<file path="src/rtl/pump_batch_controller.sv">
// pump_batch_controller
//
// Preset-volume dispensing controller for the manual fuel-pump path. Three active-low
// preset buttons (200/500/1000 ml) are synchronised and debounced. An accepted press
// latches a target volume. After a tank-level check the pump relay is driven, and the
// pumped volume is metered by counting clock ticks at a fixed flow rate. The batch price
// is accumulated alongside the volume.
//
// Ports
//   clk           system clock
//   rst           synchronous active-high reset
//   btn_200/500/1000  raw preset buttons, active-low, asynchronous
//   enable        manual mode selected (level)
//   stop          operator stop switch (level, active-high)
//   tank_ml       current tank volume in ml
//   relay         pump relay drive, 1 = pumping (registered)
//   busy          high while pumping (registered)
//   done          one-cycle pulse on normal batch completion
//   fault         sticky insufficient-tank flag, cleared by the next accepted press
//   target_ml     latched batch target
//   dispensed_ml  ml pumped in the current/last batch
//   price_vnd     price of the current/last batch
module pump_batch_controller #(
    parameter int unsigned TICKS_PER_ML    = 20000,
    parameter int unsigned PRICE_PER_ML    = 25,
    parameter int unsigned MIN_TANK_ML     = 100,
    parameter int unsigned DEBOUNCE_CYCLES = 20000
) (
    input  logic        clk,
    input  logic        rst,
    input  logic        btn_200,
    input  logic        btn_500,
    input  logic        btn_1000,
    input  logic        enable,
    input  logic        stop,
    input  logic [15:0] tank_ml,
    output logic        relay,
    output logic        busy,
    output logic        done,
    output logic        fault,
    output logic [15:0] target_ml,
    output logic [15:0] dispensed_ml,
    output logic [16:0] price_vnd
);

    localparam int unsigned TickW = (TICKS_PER_ML > 1) ? $clog2(TICKS_PER_ML) : 1;
    localparam int unsigned DbW   = (DEBOUNCE_CYCLES > 1) ? $clog2(DEBOUNCE_CYCLES) : 1;

    localparam logic [TickW-1:0] TickMax   = TickW'(TICKS_PER_ML - 1);
    localparam logic [DbW-1:0]   DbMax     = DbW'(DEBOUNCE_CYCLES - 1);
    localparam logic [16:0]      PriceInc  = 17'(PRICE_PER_ML);
    localparam logic [16:0]      MinTank17 = 17'(MIN_TANK_ML);

    typedef enum logic [1:0] {
        StIdle,
        StCheck,
        StPump,
        StDone
    } state_e;

    // ------------------------------------------------------------------
    // Button path: 2-FF synchroniser, debounce counter, press detector.
    // Bit 0 = 200 ml, bit 1 = 500 ml, bit 2 = 1000 ml.
    // ------------------------------------------------------------------
    logic [2:0] btn_raw;
    logic [2:0] sync1_q, sync2_q;
    logic [2:0] db_q, db_d;
    logic [2:0] press_q, press_d;
    logic [DbW-1:0] db_cnt_q [3];
    logic [DbW-1:0] db_cnt_d [3];

    assign btn_raw = {btn_1000, btn_500, btn_200};

    // The counter tracks consecutive samples that disagree with the debounced level;
    // any agreeing sample restarts it, so bouncing shorter than the window is ignored.
    always_comb begin
        db_d    = db_q;
        press_d = '0;
        for (int i = 0; i < 3; i++) begin
            db_cnt_d[i] = '0;
            if (sync2_q[i] != db_q[i]) begin
                if (db_cnt_q[i] == DbMax) begin
                    db_d[i]    = sync2_q[i];
                    press_d[i] = ~sync2_q[i];
                end else begin
                    db_cnt_d[i] = db_cnt_q[i] + DbW'(1);
                end
            end
        end
    end

    always_ff @(posedge clk) begin
        if (rst) begin
            // Buttons are active-low: the released level is 1.
            sync1_q <= '1;
            sync2_q <= '1;
            db_q    <= '1;
            press_q <= '0;
            for (int i = 0; i < 3; i++) begin
                db_cnt_q[i] <= '0;
            end
        end else begin
            sync1_q <= btn_raw;
            sync2_q <= sync1_q;
            db_q    <= db_d;
            press_q <= press_d;
            for (int i = 0; i < 3; i++) begin
                db_cnt_q[i] <= db_cnt_d[i];
            end
        end
    end

    // ------------------------------------------------------------------
    // Batch FSM and metering
    // ------------------------------------------------------------------
    state_e             state_q, state_d;
    logic [TickW-1:0]   tick_q, tick_d;
    logic [15:0]        target_q, target_d;
    logic [15:0]        dispensed_q, dispensed_d;
    logic [16:0]        price_q, price_d;
    logic               fault_q, fault_d;
    logic               relay_q, relay_d;
    logic               busy_q, busy_d;
    logic               done_q, done_d;

    logic [16:0] required_ml;
    logic [15:0] dispensed_inc;
    logic        tank_short;
    logic        tank_reserve_hit;

    // 17-bit sum so a large target plus the reserve cannot wrap.
    assign required_ml      = {1'b0, target_q} + MinTank17;
    assign tank_short       = ({1'b0, tank_ml} < required_ml);
    assign tank_reserve_hit = ({1'b0, tank_ml} < MinTank17);
    assign dispensed_inc    = dispensed_q + 16'd1;

    always_comb begin
        state_d     = state_q;
        tick_d      = tick_q;
        target_d    = target_q;
        dispensed_d = dispensed_q;
        price_d     = price_q;
        fault_d     = fault_q;

        unique case (state_q)
            StIdle: begin
                if (enable && !stop && (press_q != 3'b000)) begin
                    if (press_q[0]) begin
                        target_d = 16'd200;
                    end else if (press_q[1]) begin
                        target_d = 16'd500;
                    end else begin
                        target_d = 16'd1000;
                    end
                    dispensed_d = '0;
                    price_d     = '0;
                    fault_d     = 1'b0;
                    state_d     = StCheck;
                end
            end
            StCheck: begin
                if (tank_short) begin
                    fault_d = 1'b1;
                    state_d = StIdle;
                end else begin
                    tick_d  = '0;
                    state_d = StPump;
                end
            end
            StPump: begin
                // Aborts win over the metering increment in the same cycle.
                if (stop || !enable) begin
                    state_d = StIdle;
                end else if (tank_reserve_hit) begin
                    fault_d = 1'b1;
                    state_d = StIdle;
                end else if (tick_q == TickMax) begin
                    tick_d      = '0;
                    dispensed_d = dispensed_inc;
                    price_d     = price_q + PriceInc;
                    if (dispensed_inc == target_q) begin
                        state_d = StDone;
                    end
                end else begin
                    tick_d = tick_q + TickW'(1);
                end
            end
            StDone: begin
                state_d = StIdle;
            end
            default: begin
                state_d = StIdle;
            end
        endcase

        // Outputs are registered from the next state so relay tracks PUMP exactly.
        relay_d = (state_d == StPump);
        busy_d  = (state_d == StPump);
        done_d  = (state_d == StDone);
    end

    always_ff @(posedge clk) begin
        if (rst) begin
            state_q     <= StIdle;
            tick_q      <= '0;
            target_q    <= '0;
            dispensed_q <= '0;
            price_q     <= '0;
            fault_q     <= 1'b0;
            relay_q     <= 1'b0;
            busy_q      <= 1'b0;
            done_q      <= 1'b0;
        end else begin
            state_q     <= state_d;
            tick_q      <= tick_d;
            target_q    <= target_d;
            dispensed_q <= dispensed_d;
            price_q     <= price_d;
            fault_q     <= fault_d;
            relay_q     <= relay_d;
            busy_q      <= busy_d;
            done_q      <= done_d;
        end
    end

    assign relay        = relay_q;
    assign busy         = busy_q;
    assign done         = done_q;
    assign fault        = fault_q;
    assign target_ml    = target_q;
    assign dispensed_ml = dispensed_q;
    assign price_vnd    = price_q;

endmodule
</file>
<file path="config.mk">
export PLATFORM = asap7
export DESIGN_NAME = pump_batch_controller
export DESIGN_NICKNAME = d
export VERILOG_FILES = /design/src/rtl/pump_batch_controller.sv
export SDC_FILE = /design/constraint.sdc
export NUM_CORES = 1
export LEC_CHECK = 0
export CORE_ASPECT_RATIO = 0.7
export CORE_MARGIN = 1.5
export CORE_UTILIZATION = 68
export CORNER = TC
export CTS_CLUSTER_DIAMETER = 40
export DETAILED_ROUTE_END_ITERATION = 10
export DONT_BUFFER_PORTS = 1
export GPL_ROUTABILITY_DRIVEN = 0
export GPL_TIMING_DRIVEN = 0
export PLACE_DENSITY_LB_ADDON = 0.25
export SKIP_CTS_REPAIR_TIMING = 1
export SYNTH_ARGS = -nofsm -noshare
export SYNTH_HDL_FRONTEND = slang
export SYNTH_SLANG_ARGS = --single-unit
</file>
<file path="constraint.sdc">
# times in ps, capacitances in fF
create_clock -name clk -period 620 [get_ports clk]
set_input_delay 31 -clock clk [delete_from_list [all_inputs] [get_ports clk]]
set_output_delay 31 -clock clk [all_outputs]
set_load 2 [all_outputs]
</file>
# Word-level counts from Yosys, hierarchy flattened
# Memory sizes are Yosys's and may differ from the RTL's.
# Cells that the tools add are included.
[word_totals]
output_inout_bits = 53
register_bits = 81
inputBits = 23
wordCells = 119
memories = 1
mem_bits_rw = 45
[memory_table]
columns = ["name", "words", "width", "read_ports", "rd_ports_with_merged_regs", "write_ports", "line", "source"]
rows = [
  ["db_cnt_q", 3, 15, 3, 0, 3, "69", "logic [DbW-1:0] db_cnt_q [3];"],
]
[op_classes]
bitwise_logic = 12
muxes = 41
n_lt_le_gt_ge = 2
addsub = 7
n_eq_ne = 20
reduce_logical = 20
[ops]
columns = ["cell", "count"]
rows = [
  ["15-bit two-way mux", 13],
  ["17-bit two-way mux", 4],
  ["16-bit two-way mux", 4],
  ["15-bit by 1-bit adder with 15-bit output, second input constant", 4],
  ["15-bit == test, second input constant", 4],
  ["17-bit case mux with 2 select lines", 1],
  ["16-bit case mux with 2 select lines", 1],
  ["15-bit case mux with 2 select lines", 1],
  ["10-bit two-way mux", 2],
  ["16-bit by 7-bit adder with 17-bit output, second input constant", 1],
  ["17-bit by 5-bit adder with 17-bit output, second input constant", 1],
  ["16-bit by 17-bit < comparator with 1-bit output", 1],
  ["16-bit by 1-bit adder with 16-bit output, second input constant", 1],
  ["16-bit == test", 1],
  ["16-bit by 7-bit < comparator with 1-bit output, second input constant", 1],
  ["2-bit inequality test, second input constant", 7],
  ["2-bit two-way mux", 6],
  ["5-bit AND reduction", 2],
  ["1-bit inverter", 9],
  ["3-bit OR reduction", 3],
  ["2-bit == test, second input constant", 4],
  ["2-bit case mux with 4 select lines", 1],
  ["2-bit AND reduction", 4],
  ["1-bit two-way mux", 7],
  ["11 further kinds", 19],
]

# Longest topological paths before layout
# Gate-level depths: netlist of run 1.
[logic_depth]
ltp_word = 8
ltp_mapped = 9
depth_no_buf = 7

# Worst setup path before layout of run 1
# No wires, ideal clock.
[synth_timing]
path_type = "register -> register"
startpoint = "reg dispensed_q[1], in the netlist dispensed_ml[1]"
endpoint = "reg state_q[0]"
arrival_ps = 356.3
required_time_ps = 598.5
path_buffers = 2
period_less_slack_ps = 377.8
path_slack_ps = 242.2
path_stages_with_launch = 10
setup_ps = 21.5
cell_sequence = "DFFHQNx1 -> OR5x1 -> BUFx3 -> OR5x1 -> BUFx3 -> OR4x1 -> XNOR2x2 -> NAND2x1 -> OR5x1 -> AOI21x1"
[synth_via]
elab_chain_cells = 7
[synth_lines]
columns = ["item", "line", "source"]
rows = [
  ["from (decl)", "119", "logic [15:0] dispensed_q, dispensed_d;"],
  ["from (signal assigned)", "217", "dispensed_q <= dispensed_d;"],
  ["16-bit by 1-bit adder with 16-bit output", "135", "assign dispensed_inc = dispensed_q + 16'd1;"],
  ["16-bit == test", "181", "if (dispensed_inc == target_q) begin"],
  ["2-bit two-way mux", "181", ""],
  ["2-bit two-way mux", "177", "end else if (tick_q == TickMax) begin"],
  ["2-bit two-way mux", "174", "end else if (tank_reserve_hit) begin"],
  ["2-bit two-way mux", "172", "if (stop || !enable) begin"],
  ["2-bit case mux with 4 select lines", "145", "unique case (state_q)"],
  ["to (signal assigned)", "204", "state_q <= StIdle;"],
  ["to (signal assigned)", "214", "state_q <= state_d;"],
  ["to (decl)", "116", "state_e state_q, state_d;"],
]
# No other way between the ends.
# A chain may end at the register's enable or synchronous reset.

# Final worst setup path of run 1
[layout_timing]
startpoint = "reg dispensed_q[1], in the netlist dispensed_ml[1]"
endpoint = "reg busy_q, in the netlist busy"
[layout_via]
elab_chain_cells = 8
[layout_lines]
columns = ["item", "line", "source"]
rows = [
  ["16-bit by 1-bit adder with 16-bit output", "135", ""],
  ["16-bit == test", "181", ""],
  ["2-bit two-way mux", "181", ""],
  ["2-bit two-way mux", "177", ""],
  ["2-bit two-way mux", "174", ""],
  ["2-bit two-way mux", "172", ""],
  ["2-bit case mux with 4 select lines", "145", ""],
  ["2-bit == test", "198", "busy_d = (state_d == StPump);"],
  ["to (signal assigned)", "221", "busy_q <= busy_d;"],
  ["to (decl)", "123", "logic busy_q, busy_d;"],
]
# No other way between the ends.

==> reports/results.tsv, run 1 <==
stage	metric	value	unit
layout	syn_to_final_growth	11.2	%
global_routing	first_global_vias	5334	
power_and_ir_drop	switchingPower	0.113	mW
drt	wire_per_inst	2.08	µm
floorplan	die_area	199	µm²
synth	synth.lib_cells_used.distinct	31	
clocking	cts-root-buf	BUFx4	
layout	antenna_cells	0	
sta	final.setup.worst_slack	212	ps
clocking	insertion_delay	83	ps
drt	route.detailed.drc	0	
placement	place_area	85.5	µm²
floorplan	fp.dieW	16.2	µm
clocking	clockBufferDepth	2	
synth	yosys_register_bits	115	
floorplan	initial_utilization	70.9	%
clocking	cts-htree-levels	4	
drt	first_pass_iters	4	
drt	wl	1620	µm
floorplan	die_h	12.3	µm
drt	ant_nets	0	
synth	avgSynthCellArea	0.126	µm²
drt	vias	5890	
sta	fin_crit	408	ps
clocking	cts.sinks	115	
sta	timing.final.crit_share	65.8	%
power_and_ir_drop	powerDensity	5560	mW/mm²
power_and_ir_drop	p_int	0.402	mW
synth	async_flop_share	0	%
synth	synthCells	661	
layout	mostFrequentLayoutCell	DFFHQNx1	
floorplan	ios	76	
critical_path	crit_required	697	ps
clocking	cts_tree	built	
sta	drv_slew	0	
synth	yosysWarnings	2	
critical_path	crit_fanout	9	
synth	yosysSeqAreaShare	40.3	%
worst_hold_path	hold_path_class	in2reg	
synth	synth_top_cell_by_area	DFFHQNx1	
placement	dp_hpwl	1170	µm
sta	hold_viol	0	
sta	clock_skew	5.43	ps
drt	vias_per_cell	7.55	
critical_path	r2r_slack	212	ps
global_routing	grt_max_degree	17	
layout	nets	724	
placement	dpl_worst_slack	220	ps
sta	setup_tns	0	ps
job	maxCapViolCount	0	
global_routing	grtUsageTotal	9.87	%
drt	dr_wl_m4	225	µm
layout	layout-drive-gt1-share	28.9	%
sta	max_freq	2.45	GHz
drt	wl_m2	596	µm
power_and_ir_drop	power.leakage	90.5	nW
power_and_ir_drop	power_frac_clock	54.7	%
power_and_ir_drop	swShare	21.9	%
clocking	path_clk_slew	15	ps
layout	final_cell_area	92.6	µm²
sta	worst_slew_pin_slew	80.0	ps
critical_path	worstSetupStartpointType	flip-flop	
sta	rsz0062_at_grt	false	
power_and_ir_drop	ir_drop	0.00241	V
power_and_ir_drop	combPwrFrac	2.2	%
critical_path	crit_path_end_kind	flip-flop	
placement	io_buffers	0	
run_status	status	complete, no violations	
drt	drtIter0Drc	217	
sta	slew-limit-headroom	75.0	%
floorplan	core.rowCount	33	
synth	netlist_area	83.3	µm²
power_and_ir_drop	p_seq_share	43.1	%
clocking	numCtsBuffers	17	
drt	wl_m3	757	µm
critical_path	crit_arrival	484	ps
synth	synth_area_leaders	DFFHQNx1 40%, OR3x1 6.3%, AND3x1 5.9%	
global_routing	grt_overflow	0	
synth	synth_ff_type	DFFHQNx1	
critical_path	critPathKind	reg2reg	
synth	synth_top_area_share	40.3	%
layout	final_cell_mix	115 x DFFHQNx1, 79 x INVx1, 60 x OR3x1	
global_routing	grt_pass1_wl	2570	µm
sta	setup_viol	0	
floorplan	core	117	µm²
synthesized netlist by cell type (11+ instances only):
master / instances
INVx1: 79
AOI21x1: 16
OR4x1: 19
NOR2x1: 11
AND3x1: 56
OA21x2: 15
NAND2x1: 50
BUFx2: 31
DFFHQNx1: 115
OA211x2: 13
AND2x2: 37
AO21x1: 34
OR2x2: 30
OR3x1: 60
OR5x1: 14
XNOR2x2: 16
OAI21x1: 21
flip-flops by register name, indices dropped and copies added, names as in the netlist:
register,count
price_vnd,17
press_q,3
state_q,2
db_cnt_q,45
target_ml,5
db_q,3
done,1
sync1_q,3
fault,1
sync2_q,3
busy,1
dispensed_ml,16
tick_q,15
layout make-up:
cell class | count | area, µm²
clock inverter | 10 | 1.20
inverter | 79 | 3.46
tie | 8 | 0.350
buffer | 33 | 2.43
multi-input combinational | 433 | 43.8
clock buffer | 22 | 4.91
timing repair buffer | 14 | 1.02
fill | 525 | 24.8
sequential | 115 | 33.5
tap | 66 | 1.92
power by group through the flow:
stage               sequential [mW]  combinational, mW  clock [mW]
finish                        0.222             0.0114       0.282
global placement              0.229            0.00963           0
CTS                           0.222            0.00983       0.283
detailed placement            0.229            0.00972           0
floorplan                     0.229            0.00864           0
global route                  0.221             0.0120       0.290
path summary, 6_finish.rpt:
path | start | cells past startpoint | endpoint
worst min register to register | sync1_q[2] | 1 | sync2_q[2]
worst min-delay path | btn_500 | 4 | sync1_q[1]
worst max-delay path | dispensed_ml[1] | 9 | busy
worst max register to register | dispensed_ml[1] | 9 | busy
per-stage QoR:
| stage | hold WS [ps] | utilization [%] | cells | power (mW) |
|---|---|---|---|---|
| finish | 3.46 | 78.9 | 780 | 0.515 |
| global route | 1.07 | 78.9 | 780 | 0.523 |
| CTS | -46.4 | 78.0 | 766 | 0.514 |
| global placement | 41.1 | 72.8 | 734 | 0.238 |
| floorplan | 39.3 | - | 668 | 0.237 |
| detailed placement | 41.5 | 72.8 | 734 | 0.238 |
critical path, stage by stage, from the launching register on:
cell      delay [ps]
DFFHQNx1          72
OR5x1             50
BUFx3             28
OR5x1             48
BUFx3             27
OR4x1             44
XNOR2x2           33
NAND2x1           10
OR5x1             56
AND2x2            30
cells by family (layout without fill, tap and decap cells):
kind of cell / after synthesis / after routing / synth area share [%]
simple gates: 287 / 287 / 31.3
compound gates: 116 / 116 / 15.5
flops: 115 / 115 / 40.3
other cells: 1 / 8 / 0.0525
buf+inv: 112 / 158 / 7.07
xor+xnor: 28 / 28 / 5.43
fa+ha+maj: 2 / 2 / 0.315
metal layers:
layer	part of all wire (%)	global-route usage, %	up-vias
M7	0	0	-
M6	0	0	0
M5	2.6	2.53	0
M4	14	3.93	60
M3	47	19.0	443
M2	37	22.7	3064
M1	-	-	2323
No activity file was read; power rests on OpenSTA's default activity.
==> run 2, diff against run 1 <==
--- a/config.mk
+++ b/config.mk
@@ -7,7 +7,7 @@
 export LEC_CHECK = 0
 export CORE_ASPECT_RATIO = 0.7
 export CORE_MARGIN = 1.5
-export CORE_UTILIZATION = 68
+export CORE_UTILIZATION = 57
 export CORNER = TC
 export CTS_CLUSTER_DIAMETER = 40
 export DETAILED_ROUTE_END_ITERATION = 10
==> constraint.sdc (replaced) <==
# times in ps, capacitances in fF
create_clock -name clk -period 350 [get_ports clk]
set_input_delay 17.5 -clock clk [delete_from_list [all_inputs] [get_ports clk]]
set_output_delay 17.5 -clock clk [all_outputs]
set_load 2 [all_outputs]
==> run 2 against run 1 <==
First-iteration DRC count decreased by 51%. The run now ends with negative setup slack unresolved. Critical path type unchanged. Setup slack got worse by 250 ps. Non-clock buffer count increased by 59. Total power up 64%. Largest power group unchanged.
==> reports/results.tsv, run 2 (same netlist as run 1, synthesis figures left out) <==
stage	metric	value	unit	change
layout	mostFrequentLayoutCell	DFFHQNx1		unchanged
sta	drv_slew	0		unchanged
layout	largest_register_ffs	45		unchanged
sta	final.setup.worst_slack	-39.0	ps	was 212 ps
critical_path	cpMostUsedCell	OR5x1		unchanged
layout	regMostFlops	db_cnt_q		unchanged
layout	final_cell_mix	113 x DFFHQNx1, 76 x INVx1, 56 x AND3x1		was 115 x DFFHQNx1, 79 x INVx1, 60 x OR3x1
power_and_ir_drop	powerDensity	8630	mW/mm²	was 5560 mW/mm²
critical_path	worstSetupStartpointType	flip-flop		unchanged
clocking	cts.sinks	115		unchanged
sta	fin_crit	389	ps	was 408 ps
critical_path	crit_path_cell_trace	OR5x1, BUFx6f, OR5x1, BUFx6f, OR4x1, XNOR2x2, NAND2x1, OR5x1, AND2x2		was OR5x1, BUFx3, OR5x1, BUFx3, OR4x1, XNOR2x2, NAND2x1, OR5x1, AND2x2
clocking	path_clk_slew	14	ps	was 15 ps
power_and_ir_drop	power_frac_clock	50.9	%	was 54.7%
global_routing	grt_pass1_wl	2560	µm	was 2570 µm
floorplan	die_area	229	µm²	was 199 µm²
global_routing	m2_usage	20.3	%	was 22.7%
power_and_ir_drop	p_seq_share	46.5	%	was 43.1%
global_routing	m3_usage	15.4	%	was 19.0%
critical_path	crit_fanout	6		was 9
drt	vias_per_cell	7.30		was 7.55
critical_path	slowest_delay	67	ps	was 72 ps
clocking	cts-root-buf	BUFx4		unchanged
layout	syn_to_final_growth	17.6	%	was 11.2%
global_routing	grtUsageTotal	8.48	%	was 9.87%
sta	slew-limit-headroom	77.1	%	was 75.0%
critical_path	r2r_slack	-39	ps	was 212 ps
critical_path	critPathKind	reg2reg		unchanged
critical_path	crit_arrival	465	ps	was 484 ps
drt	vias	6184		was 5890
clocking	cts-htree-levels	4		unchanged
placement	dp_hpwl	1210	µm	was 1170 µm
job	maxCapViolCount	0		unchanged
drt	wire_per_inst	1.99	µm	was 2.08 µm
placement	place_inst	742		was 734
sta	max_freq	2.57	GHz	was 2.45 GHz
global_routing	use_m4	3.57	%	was 3.93%
global_routing	first_global_vias	5319		was 5334
layout	fin_util	68.0	%	was 78.9%
sta	hold_viol	0		unchanged
drt	first_pass_iters	4		unchanged
floorplan	core.rowCount	37		was 33
sta	rsz0062_at_grt	true		was false
floorplan	ios	76		unchanged
sta	clock_skew	4.63	ps	was 5.43 ps
clocking	numCtsBuffers	17		unchanged
drt	ant_nets	0		unchanged
global_routing	busiest_layer	M2		unchanged
layout	antenna_cells	0		unchanged
drt	wl	1690	µm	was 1620 µm
sta	timing.final.crit_share	111	%	was 65.8%
critical_path	crit_required	426	ps	was 697 ps
clocking	insertion_delay	82	ps	was 83 ps
run_status	status	complete, but fails checks		was complete, no violations
worst_hold_path	hold_path_class	in2reg		unchanged
power_and_ir_drop	swShare	20.8	%	was 21.9%
sta	worst_slew_pin_slew	73.4	ps	was 80.0 ps
clocking	cts_tree	built		unchanged
floorplan	core	144	µm²	was 117 µm²
clocking	clockBufferDepth	2		unchanged
floorplan	die_h	13.1	µm	was 12.3 µm
global_routing	grt_overflow	0		unchanged
power_and_ir_drop	ir_drop	0.00429	V	was 0.00241 V
run_status	violations	negative setup slack		
critical_path	slowest_stage	DFFHQNx1		unchanged
power_and_ir_drop	power.leakage	104	nW	was 90.5 nW
power_and_ir_drop	switchingPower	0.176	mW	was 0.113 mW
layout	nets	783		was 724
floorplan	fp.dieW	17.4	µm	was 16.2 µm
sta	setup_viol	12		was 0
power_and_ir_drop	p_int	0.669	mW	was 0.402 mW
layout	fin_cells	847		was 780
floorplan	initial_utilization	57.8	%	was 70.9%
drt	route.detailed.drc	0		unchanged
global_routing	grt_max_degree	17		unchanged
critical_path	crit_path_end_kind	flip-flop		unchanged
power_and_ir_drop	combPwrFrac	2.6	%	was 2.2%
placement	io_buffers	0		unchanged
drt	drtIter0Drc	107		was 217
layout	layout-drive-gt1-share	36.2	%	was 28.9%
[run 2: changes by cell type in the layout (fill, tap and decap cells not counted), sizes merged]
cell     change
INV          -2
CKINVDC      -1
BUF         +62
[run 2: critical path, delay by kind of cell, from the launching register on]
family	cells	cell delay, ps
XOR/XNOR	1	33
buffers and inverters	2	45
flip-flops	1	67
AND/OR/NAND/NOR	6	237
[run 2: area by class of cell]
type	instances	area, µm²
timing repair buffer	73	6.14
fill	721	46.1
tap	74	2.16
multi-input combinational	433	44.1
buffer	33	3.11
sequential	115	33.6
inverter	79	3.50
clock buffer	25	4.49
tie	8	0.350
clock inverter	7	0.539
[run 2: power groups by stage]
stage / logic, mW / registers [mW] / clock network, mW
after floorplan: 0.0153 / 0.405 / 0
after CTS: 0.0173 / 0.394 / 0.433
after global routing: 0.0228 / 0.393 / 0.449
after global placement: 0.0170 / 0.405 / 0
final: 0.0216 / 0.394 / 0.430
after detailed placement: 0.0172 / 0.405 / 0
[run 2: final timing paths]
path	start	to	depth (start not counted)
min	rst	db_cnt_q[0][44]	4
min reg2reg	sync1_q[1]	sync2_q[1]	1
max	dispensed_ml[3]	busy	9
max reg2reg	dispensed_ml[3]	busy	9
[run 2: per-stage QoR]
stage | total power, mW | hold WS (ps) | instance area [µm²] | TNS (ps) | setup slack [ps]
2_1_floorplan | 0.420 | 25.8 | 83.6 | -86.5 | -24.3
3_3_place_gp | 0.422 | 27.9 | 85.7 | -581 | -44.2
3_5_place_dp | 0.422 | 27.9 | 85.7 | -711 | -47.8
4_1_cts | 0.844 | -60.7 | 90.8 | -819 | -50.3
5_1_grt | 0.865 | 0.920 | 97.9 | -343 | -46.8
6_report | 0.846 | 4.03 | 97.9 | -186 | -39.0
[run 2: routing by layer]
layer	vias up	wire [µm]
M4	60	208
M3	398	767
M5	0	47
M7	-	0
M2	3285	664
M6	0	0
M1	2441	-
==> run 3, diff against run 2 <==
--- a/config.mk
+++ b/config.mk
@@ -5,13 +5,13 @@
 export SDC_FILE = /design/constraint.sdc
 export NUM_CORES = 1
 export LEC_CHECK = 0
+export BUFFER_PORTS_ARGS = -buffer_cell BUFx2_ASAP7_75t_R
 export CORE_ASPECT_RATIO = 0.7
 export CORE_MARGIN = 1.5
-export CORE_UTILIZATION = 57
+export CORE_UTILIZATION = 53
 export CORNER = TC
 export CTS_CLUSTER_DIAMETER = 40
 export DETAILED_ROUTE_END_ITERATION = 10
-export DONT_BUFFER_PORTS = 1
 export GPL_ROUTABILITY_DRIVEN = 0
 export GPL_TIMING_DRIVEN = 0
 export PLACE_DENSITY_LB_ADDON = 0.25
==> constraint.sdc (replaced) <==
# times in ps, capacitances in fF
create_clock -name clk -period 310 [get_ports clk]
set_input_delay 15.5 -clock clk [delete_from_list [all_inputs] [get_ports clk]]
set_output_delay 15.5 -clock clk [all_outputs]
set_load 2 [all_outputs]
==> run 3 against run 2 <==
The run still ends with negative setup slack unresolved. Final area increased by 7.4%. Clock-buffer cell count up 3. Clock skew increased by 0.29 ps. Sequential share of layout area fell by 2.3 points. Hold slack better by 1.0 ps. Critical path depth unchanged. Die area is 6.0% higher. Critical endpoint unchanged.
==> reports/results.tsv, run 3 (same netlist as run 1, synthesis figures left out) <==
stage	metric	value	unit	change
run_status	status	complete, but fails checks		unchanged
run_status	violations	negative setup slack		unchanged
power_and_ir_drop	powerDensity	9660	mW/mm²	was 8630 mW/mm²
drt	wl_m3	835	µm	was 767 µm
power_and_ir_drop	ir_drop	0.00506	V	was 0.00429 V
floorplan	core	153	µm²	was 144 µm²
sta	max_freq	2.58	GHz	was 2.57 GHz
sta	drv_slew	0		unchanged
critical_path	ff2ff_path_depth	9		unchanged
critical_path	crit_required	386	ps	was 426 ps
floorplan	ios	76		unchanged
clocking	path_clk_slew	14	ps	about the same
drt	wire_per_inst	1.86	µm	was 1.99 µm
critical_path	crit_path_end	busy		unchanged
clocking	cts-root-buf	BUFx4		unchanged
floorplan	initial_utilization	54.3	%	was 57.8%
layout	largest_register_ffs	45		unchanged
global_routing	grt_pass1_wl	2600	µm	was 2560 µm
drt	vias_per_cell	6.94		was 7.30
critical_path	crit_fanout	7		was 6
layout	fin_cells	921		was 847
drt	dr_wl_m4	168	µm	was 208 µm
floorplan	die_h	13.5	µm	was 13.1 µm
drt	first_pass_iters	4		unchanged
layout	final_cell_area	105	µm²	was 97.9 µm²
layout	regMostFlops	db_cnt_q		unchanged
sta	timing.final.crit_share	125	%	was 111%
placement	dp_hpwl	1200	µm	was 1210 µm
sta	clock_skew	4.92	ps	was 4.63 ps
clocking	insertion_delay	84	ps	was 82 ps
clocking	numCtsBuffers	17		unchanged
sta	fin_crit	387	ps	was 389 ps
layout	syn_to_final_growth	26.3	%	was 17.6%
floorplan	die_area	243	µm²	was 229 µm²
critical_path	r2r_slack	-77	ps	was -39 ps
critical_path	worstSetupStartpointType	flip-flop		unchanged
drt	drtIter0Drc	124		was 107
sta	final.setup.worst_slack	-77.2	ps	was -39.0 ps
critical_path	r2r-end	busy		unchanged
layout	fin_util	68.5	%	was 68.0%
drt	route.detailed.drc	0		unchanged
clocking	clockBufferDepth	2		unchanged
drt	vias	6388		was 6184
drt	ant_nets	0		unchanged
layout	antenna_cells	0		unchanged
global_routing	grt_overflow	0		unchanged
layout	seqCellArea	33.6	µm²	about the same
critical_path	crit_path_end_kind	flip-flop		unchanged
placement	io_buffers	65		was 0
sta	setup_viol	62		was 12
global_routing	grtUsageTotal	8.11	%	was 8.48%
global_routing	grt_max_degree	17		unchanged
layout	multi_input_area	44.6	µm²	was 44.1 µm²
power_and_ir_drop	power.leakage	117	nW	was 104 nW
floorplan	fp.dieW	18.0	µm	was 17.4 µm
critical_path	r2r_start	dispensed_ml[0]		was dispensed_ml[3]
worst_hold_path	hold_path_class	in2reg		unchanged
drt	wl	1720	µm	was 1690 µm
layout	fillCellCount	744		was 721
sta	hold_viol	0		unchanged
drt	wl_m2	664	µm	unchanged
sta	slew-limit-headroom	77.9	%	was 77.1%
clocking	cts.sinks	115		unchanged
sta	rsz0062_at_grt	true		unchanged
clocking	cts_tree	built		unchanged
sta	setup_tns	-1784	ps	was -186 ps
placement	place_area	91.1	µm²	was 85.7 µm²
critical_path	critPathKind	reg2reg		unchanged
critical_path	cp-startpoint	dispensed_ml[0]		was dispensed_ml[3]
sta	worst_slew_pin_slew	70.9	ps	was 73.4 ps
layout	mostFrequentLayoutCell	DFFHQNx1		unchanged
placement	place_inst	809		was 742
critical_path	crit_arrival	464	ps	was 465 ps
layout	layout-drive-gt1-share	42.1	%	was 36.2%
sta	whs	5.03	ps	was 4.03 ps
layout	nets	855		was 783
layout	final_cell_mix	111 x DFFHQNx1, 103 x BUFx2, 76 x INVx1		was 113 x DFFHQNx1, 76 x INVx1, 56 x AND3x1
floorplan	core.rowCount	38		was 37
global_routing	first_global_vias	5668		was 5319
job	maxCapViolCount	0		unchanged
clocking	cts-htree-levels	4		unchanged
placement	dpl_worst_slack	-83.0	ps	was -47.8 ps
power_and_ir_drop	finalPower	1.02	mW	was 0.846 mW
-- run 3: changes by cell type in the layout (fill, tap and decap cells not counted), sizes merged --
cell,change
BUF,+75
INV,-3
-- run 3: worst min path at each step --
stage | from | cells after the start | to | slack [ps]
floorplan | rst | 2 | press_q[0] | 24
global placement | btn_1000 | 2 | sync1_q[2] | 42
detailed placement | btn_500 | 2 | sync1_q[1] | 42
CTS | btn_500 | 2 | sync1_q[1] | -47
global route | enable | 5 | state_q[0] | 2
finish | enable | 5 | state_q[0] | 5
-- run 3: area by class of cell --
cell class                 count  share of cell area (%)
clock buffer                  28                    5.10
timing repair buffer         145                    11.4
tie                            8                   0.333
tap                           76                    2.11
inverter                      79                    3.33
multi-input combinational    433                    42.5
clock inverter                 4                   0.277
buffer                        33                    3.02
sequential                   115                    31.9
-- run 3: per-layer routing --
| metal | share of wire, % | track usage [%] | vias to the layer above |
|---|---|---|---|
| M1 | - | - | 2584 |
| M2 | 39 | 18.4 | 3371 |
| M3 | 49 | 15.4 | 374 |
| M4 | 9.8 | 3.45 | 59 |
| M5 | 2.9 | 2.37 | 0 |
| M6 | 0 | 0 | 0 |
| M7 | 0 | 0 | - |
-- run 3: report_power, final --
group / total, mW / internal, mW / switching (mW) / leakage (nW)
Clock: 0.541 / 0.355 / 0.186 / 8.20
Combinational: 0.0299 / 0.0147 / 0.0151 / 83.4
Sequential: 0.444 / 0.443 / 0.000995 / 25.3
Total: 1.02 / 0.813 / 0.202 / 117
-- run 3: critical path, cell delays in order, from the launching register on --
cell and delay, ps:
DFFHQNx2 66, OR5x1 52, BUFx6f 23, OR5x1 50
BUFx6f 22, OR4x1 37, XNOR2x2 34, NAND2x1 9
OR5x1 55, AND2x2 29
